[config.mk]
export PLATFORM = asap7
export DESIGN_NAME = state_timer
export DESIGN_NICKNAME = d
export VERILOG_FILES = /design/src/rtl/state_timer.sv
export SDC_FILE = /design/constraint.sdc
export NUM_CORES = 1
export LEC_CHECK = 0
export ABC_CLOCK_PERIOD_IN_PS = 480
export BUFFER_PORTS_ARGS = -buffer_cell BUFx3_ASAP7_75t_R
export CORE_MARGIN = 1
export CORE_UTILIZATION = 55
export CORNER = TC
export DETAILED_ROUTE_END_ITERATION = 6
export PLACE_DENSITY = 0.79
export SLEW_MARGIN = 5
export SYNTH_ARGS = -nofsm -noshare
export SYNTH_HDL_FRONTEND = slang
export SYNTH_SLANG_ARGS = --single-unit
[constraint.sdc]
# times in ps, capacitances in fF
create_clock -name clk -period 480 [get_ports clk]
set_input_delay 24 -clock clk [delete_from_list [all_inputs] [get_ports clk]]
set_output_delay 24 -clock clk [all_outputs]
set_load 3 [all_outputs]
[src/rtl/state_timer.sv]
// Per-state countdown: reloads the time limit on every controller state change, ticks it down each ms,
// and pulses expired when it runs out. Define STATE_TIMER_PAUSE_EN to add a pause input that freezes RUN.
module state_timer #(
  parameter int CLK_FREQ_HZ = 50_000_000,
  parameter int TICK_HZ     = 1000,
  parameter int STATE_W     = 4,
  parameter int T_W         = 19
) (
  input  logic               clk,
  input  logic               rst,
  input  logic [STATE_W-1:0] present_state,
  input  logic [T_W-1:0]     t,
  output logic [T_W-1:0]     remaining,
  output logic               busy,
  output logic               expired
`ifdef STATE_TIMER_PAUSE_EN
  ,
  input  logic               pause
`endif
);

  localparam int DIV = CLK_FREQ_HZ / TICK_HZ;
  localparam int PW  = (DIV > 2) ? $clog2(DIV) : 1;
  localparam logic [PW-1:0] PRE_MAX = PW'(DIV - 1);

  typedef enum logic [1:0] {IDLE, LOAD, RUN, DONE} state_t;

  state_t             state_reg, state_next;
  logic [STATE_W-1:0] prev_state_reg;
  logic [PW-1:0]      prescaler_reg, prescaler_next;
  logic [T_W-1:0]     remaining_reg, remaining_next;
  logic               busy_reg, busy_next;
  logic               expired_reg, expired_next;
  logic               change;
  logic               hold;

`ifdef STATE_TIMER_PAUSE_EN
  assign hold = pause;
`else
  assign hold = 1'b0;
`endif

  assign change = (present_state != prev_state_reg);

  always_ff @(posedge clk) begin
    if (rst) begin
      state_reg      <= IDLE;
      prev_state_reg <= '0;
      prescaler_reg  <= '0;
      remaining_reg  <= '0;
      busy_reg       <= 1'b0;
      expired_reg    <= 1'b0;
    end else begin
      state_reg      <= state_next;
      prev_state_reg <= present_state;
      prescaler_reg  <= prescaler_next;
      remaining_reg  <= remaining_next;
      busy_reg       <= busy_next;
      expired_reg    <= expired_next;
    end
  end

  always_comb begin
    state_next     = state_reg;
    prescaler_next = prescaler_reg;
    remaining_next = remaining_reg;
    busy_next      = busy_reg;
    expired_next   = 1'b0;
    // A state change overrides everything, including a final tick on the same edge.
    if (change) begin
      state_next = LOAD;
    end else begin
      case (state_reg)
        LOAD: begin
          if (t == '0) begin
            state_next     = IDLE;
            remaining_next = '0;
            busy_next      = 1'b0;
          end else begin
            state_next     = RUN;
            remaining_next = t;
            prescaler_next = '0;
            busy_next      = 1'b1;
          end
        end
        RUN: begin
          if (!hold) begin
            if (prescaler_reg == PRE_MAX) begin
              prescaler_next = '0;
              if (remaining_reg <= T_W'(1)) begin
                remaining_next = '0;
                expired_next   = 1'b1;
                busy_next      = 1'b0;
                state_next     = DONE;
              end else begin
                remaining_next = remaining_reg - T_W'(1);
              end
            end else begin
              prescaler_next = prescaler_reg + PW'(1);
            end
          end
        end
        default: ;
      endcase
    end
  end

  assign remaining = remaining_reg;
  assign busy      = busy_reg;
  assign expired   = expired_reg;

endmodule
==> impl_metrics.ini, run 1 <==
[synthesis]
synth_area_leaders = DFFHQNx1 (32%), AND2x2 (6.6%), AND3x1 (5.7%), AO21x1 (5.7%), OAI21x1 (4.5%)
synth_compound_area_frac = 0.2347
synth_cell_types = 31
synth_top_area_cell = DFFHQNx1
synth_fp_nets = 337
synth_adder_area_share = 0
yosys_warnings = 1
synthCells = 312
post-synth-top-count-cell = DFFHQNx1
synth_area_sq_um = 38.70
synthTopCellsByCount = DFFHQNx1 (43), INVx1 (31), AND2x2 (29)
syn_avg_cell_area_sq_um = 0.1240
synth-xor-area-share = 0.07875
async_flop_share = 0
ys_ff_latch = 43
synth_comb_area_leader = simple AND/OR/NAND/NOR gates
seq_area_frac_synth = 0.3240
synth_top_area_share = 0.3240
synth_ff_type = DFFHQNx1
synthSimpleGateAreaFrac = 0.3063

[cts]
cts_max_path_buffers = 2
clk_pin_slew_ps = 44
clk_latency_ps = 57
cts_num_sinks = 43
cts_tree = built
cts_made_buffers = 5
cts_max_level = 2
cts_root_buf = BUFx2

[power]
power.switching_w = 0.00006403
netSwitchingFraction = 0.2715
seq_power_share = 0.467
p_leak_nw = 44.54
power.density_mw_per_mm2 = 5176
clockPowerShare = 0.320
pwr-share-comb = 0.214
internal_power_w = 0.0001717
vdd_drop_max_v = 0.001366

[timing]
setup_tns_ps = 0
max_freq_mhz = 2773
hold_viol_final = 0
clock_skew_ps = 6.661
slew_violations = 0
rsz0062_at_grt = no
worst_pin_slew_ps = 152.4
max-slew-margin-rel = 0.5238
finalCriticalPeriod_ps = 360.6
setup_viol = 0
fin_crit_sh = 0.7513

[floorplan]
io_pins = 46
rows = 30
die_h_um = 10.39
dieArea_sq_um = 107.9
start_util = 0.5745
die_w_um = 10.39
core_sq_um = 67.36

[routing]
first_pass_iters = 4
initialDrtViolationCount = 82
routed_via_density = 7.230
wire_per_inst_um = 1.843
route.detailed.drc = 0
dr_total_vias = 3087
ant_nets = 0
wl_um = 787

[setup_path]
rr_startpoint = prescaler_reg[0]$_SDFFE_PP0P_
critical_path.endpoint_type = register
path_class = reg -> reg
critPathMaxFanout = 7
cp.arrival_ps = 404
crit_start = prescaler_reg[0]$_SDFFE_PP0P_
required_ps = 523
critPathLaunchType = register

[place]
dpl-instance-area_sq_um = 43.65
hpwl_um = 582.2
dp_cells = 407
io_buffers = 45
routabilityCongestion = 0.5875

[global_routing]
grt_pass1_vias = 2818
grt_use_m4 = 0.02566
grt_pass1_wl_um = 1279
use_m2 = 0.2173
grt_max_degree = 27
busiest_layer = M2
grt_use_m3 = 0.1713
grt_overflow = 0
grt.total_usage = 0.09009

[final_layout]
diodes = 0
final_nets = 391
area_growth_pct = 17.75
largest_register_ffs = 19
drive_gt1_frac = 0.3678
finish.instance_area_sq_um = 45.56
nFillCells = 363
layout.cells.non_filler = 427

[run_status]
status = finished clean

[hold_path]
min_path_type = in -> reg
min_from = t[16]

[flow_run]
max_cap_violations = 0
==> routing by layer <==
| metal | up-vias | wire [um] |
|---|---|---|
| M1 | 1228 | - |
| M2 | 1616 | 321 |
| M3 | 217 | 370 |
| M4 | 26 | 77 |
| M5 | 0 | 18 |
| M6 | 0 | 0 |
| M7 | - | 0 |
==> path summary, 6_finish.rpt <==
check | endpoint | slack, ps | cells after the start
worst min register to register | prescaler_reg[13]$_SDFFE_PP0P_ | 67 | 2
worst max-delay path | prescaler_reg[15]$_SDFFE_PP0P_ | 119 | 6
worst min-delay path | remaining[16]$_SDFFE_PP0P_ | 4 | 3
worst max register to register | prescaler_reg[15]$_SDFFE_PP0P_ | 119 | 6
==> power groups by stage <==
stage          Combinational [W]  Sequential [W]  Clock (W)
6_report               0.0000504        0.000110  0.0000753
5_1_grt                0.0000522        0.000110  0.0000789
4_1_cts                0.0000499        0.000110  0.0000755
3_5_place_dp           0.0000483        0.000115          0
3_3_place_gp           0.0000483        0.000115          0
2_1_floorplan          0.0000381        0.000114          0
==> logic make-up (layout without fill, tap and decap cells) <==
group | after synthesis | after routing
AO/OA/AOI/OAI | 80 | 80
AND/OR/NAND/NOR | 128 | 128
XOR/XNOR | 19 | 19
flip-flops | 43 | 43
buffers and inverters | 42 | 97
==> layout make-up <==
type | count | area (sq um) | share of cell area
tap | 60 | 1.750 | 0.03840
timing repair buffer | 58 | 4.899 | 0.1075
sequential | 43 | 12.54 | 0.2752
multi-input combinational | 227 | 23.98 | 0.5264
clock buffer | 8 | 1.035 | 0.02272
inverter | 31 | 1.356 | 0.02976
==> worst max-delay path: stages (launching register included) <==
cell and delay (ps):
DFFHQNx1 74, OR4x2 61, OR4x1 52, OR2x2 33, OR5x1 61, OR5x1 54
OAI21x1 10
==> cells in the final DEF (no fill, tap or decap) <==
master,instances
AOI21x1,6
XNOR2x2,9
AND2x2,29
OA21x2,5
XOR2x2,10
NOR2x1,16
AO221x2,1
NOR3x1,1
AO22x1,1
BUFx2,17
AND5x1,4
BUFx24,1
OAI22x1,1
AOI221x1,1
AO21x1,25
OR2x2,3
OR4x1,9
AOI211x1,2
AO221x1,5
BUFx3,46
NAND2x1,15
AND3x1,25
AND4x1,13
INVx1,31
BUFx4f,2
DFFHQNx1,43
AO32x1,9
OAI21x1,15
OR4x2,3
AO31x2,1
OR3x1,8
OR5x1,2
OA211x2,8
==> what timing repair did <==
item | in CTS | in global routing
resized for setup | 0 | 0
setup buffers | 0 | 0
hold endpoints to repair | 10 | 1
hold buffers | 11 | 1
setup endpoints to repair | 0 | 0
==> per-stage QoR <==
step / utilization / worst slack, ps / total power [W] / hold slack, ps
after floorplan: - / 136.2 / 0.0001525 / 31.03
after global placement: 0.6481 / 129.6 / 0.0001632 / 50.49
after detailed placement: 0.6481 / 124.8 / 0.0001633 / 50.70
after CTS: 0.6753 / 120.0 / 0.0002355 / 0.3498
after global routing: 0.6764 / 111.1 / 0.0002414 / 2.069
final: 0.6764 / 119.4 / 0.0002358 / 3.512
No activity file was read; power rests on OpenSTA's default activity.
==> run 2, diff against run 1 <==
ABC_CLOCK_PERIOD_IN_PS = 355   (was 480)
clock period = 355 ps   (was 480 ps; I/O delays follow)
==> impl_metrics.ini, run 2 (synthesis results as in run 1) <==
[timing]
rsz0062_at_grt = no
max-slew-margin-rel = 0.6833
max_freq_mhz = 2949
slew_violations = 0
setup_viol = 0
setup_tns_ps = 0
finalCriticalPeriod_ps = 339.1
clock_skew_ps = 5.675
finalWorstSetupSlack_ps = 15.86
fin_crit_sh = 0.9553
worst_pin_slew_ps = 101.3
hold_viol_final = 0

[final_layout]
largest_register_ffs = 19
diodes = 0
area_growth_pct = 19.86
final_common_cell = BUFx3
layout_common_cells = BUFx3 (56), DFFHQNx1 (43), INVx1 (31)
final_nets = 405
drive_gt1_frac = 0.3895
nFillCells = 360

[routing]
initialDrtViolationCount = 95
routed_via_density = 7.168
wl_m3_um = 409
wire_per_inst_um = 1.886
dr_total_vias = 3154
m4_wirelength_um = 86
top_layer = M5
ant_nets = 0
wl_um = 830
route.detailed.drc = 0
first_pass_iters = 4
wl_m2_um = 310

[run_status]
status = finished clean

[floorplan]
core_sq_um = 67.36
die_h_um = 10.39
rows = 30
dieArea_sq_um = 107.9
die_w_um = 10.39
start_util = 0.5745
io_pins = 46

[setup_path]
critPathMaxFanout = 9
critPathMaxStageDelay_ps = 66
crit_buf_inv = 1
crit_family = simple AND/OR/NAND/NOR gates
cp_slowest_cell = DFFHQNx1
reg2reg_to = prescaler_reg[9]$_SDFFE_PP0P_
critPathLaunchType = register
rr_worst_depth = 7
r2r_slack_ps = 16
rr_startpoint = prev_state_reg[3]$_SDFF_PP0_
critical_path.endpoint_type = register
path_class = reg -> reg
worstPathCellList = XNOR2x2 > OR4x1 > AO221x2 > BUFx3 > OR4x2 > XOR2x2 > AND2x2
required_ps = 400
cp.arrival_ps = 384

[cts]
cts_max_level = 2
cts_num_sinks = 43
clk_pin_slew_ps = 39
cts_made_buffers = 5
cts_resized = 0
postCtsSetupRepairBufs = 0
cts_root_buf = BUFx2
cts_tree = built
cts_max_path_buffers = 2
clk_latency_ps = 55

[global_routing]
grt_overflow = 0
grt.total_usage = 0.09567
grt_max_degree = 27
grt_pass1_wl_um = 1344
grt_pass1_vias = 3008

[place]
post-place-ws_ps = 18.34
routabilityCongestion = 0.5951
hpwl_um = 620.4
io_buffers = 45

[power]
power.density_mw_per_mm2 = 6385
vdd_drop_max_v = 0.001639
p_leak_nw = 46.19

[hold_path]
min_path_type = in -> reg
min_from = t[8]
min_to = remaining[8]$_SDFFE_PP0P_
holdPathStages = 3

[flow_run]
max_cap_violations = 0
run 2: cell types whose count changed in the layout (fill, tap and decap cells not counted), sizes merged:
cell  before  now
BUF       66   79
run 2: metal layers:
metal	vias to the layer above	GRT usage
M4	32	0.02492
M3	223	0.1966
M5	0	0.02747
M6	0	0
M7	-	0
M1	1255	-
M2	1644	0.2126
run 2: worst max-delay path by stage:
stage	from	slack, ps	depth (start not counted)	to
final	prev_state_reg[3]$_SDFF_PP0_	16	7	prescaler_reg[9]$_SDFFE_PP0P_
after CTS	prev_state_reg[3]$_SDFF_PP0_	15	7	prescaler_reg[9]$_SDFFE_PP0P_
after detailed placement	prev_state_reg[3]$_SDFF_PP0_	18	7	prescaler_reg[9]$_SDFFE_PP0P_
after global placement	prev_state_reg[3]$_SDFF_PP0_	23	7	prescaler_reg[9]$_SDFFE_PP0P_
after global routing	prev_state_reg[3]$_SDFF_PP0_	8	7	prescaler_reg[9]$_SDFFE_PP0P_
after floorplan	prescaler_reg[0]$_SDFFE_PP0P_	11	6	prescaler_reg[15]$_SDFFE_PP0P_
run 2: repair_timing:
| action | in CTS | in global routing |
|---|---|---|
| setup endpoints to repair | 0 | 0 |
| endpoints found under the hold margin | 11 | 2 |
| hold buffers | 14 | 2 |
run 2: per-stage QoR:
| stage | cells | util | area, sq um | hold WS [ps] | total power [W] |
|---|---|---|---|---|---|
| 2_1_floorplan | 312 | - | 38.70 | 24.78 | 0.0002062 |
| 3_5_place_dp | 417 | 0.6610 | 44.53 | 44.70 | 0.0002220 |
| 6_report | 440 | 0.6885 | 46.38 | 3.793 | 0.0002961 |
| 4_1_cts | 438 | 0.6864 | 46.23 | 1.520 | 0.0002960 |
| 3_3_place_gp | 417 | 0.6610 | 44.53 | 44.23 | 0.0002215 |
| 5_1_grt | 440 | 0.6885 | 46.38 | 1.521 | 0.0003034 |
run 2: final cells by class:
type	instances	area, sq um	area share
well taps	60	1.750	0.03772
repair buffers	72	6.065	0.1308
clock buffers	7	0.6853	0.01478
multi-input cells	227	23.98	0.5171
inverters	31	1.356	0.02924
flip-flops and latches	43	12.54	0.2704
run 2: tightest hold or removal path, cell delays in order:
cell    delay, ps
BUFx3          15
AO21x1         21
AO32x1         25
run 2: report_power, final:
part | switching, W | internal [W] | total (W)
Sequential | 0.00000324 | 0.000145 | 0.000149
Clock | 0.0000455 | 0.0000313 | 0.0000768
Combinational | 0.0000350 | 0.0000356 | 0.0000706
Total | 0.0000837 | 0.000212 | 0.000296
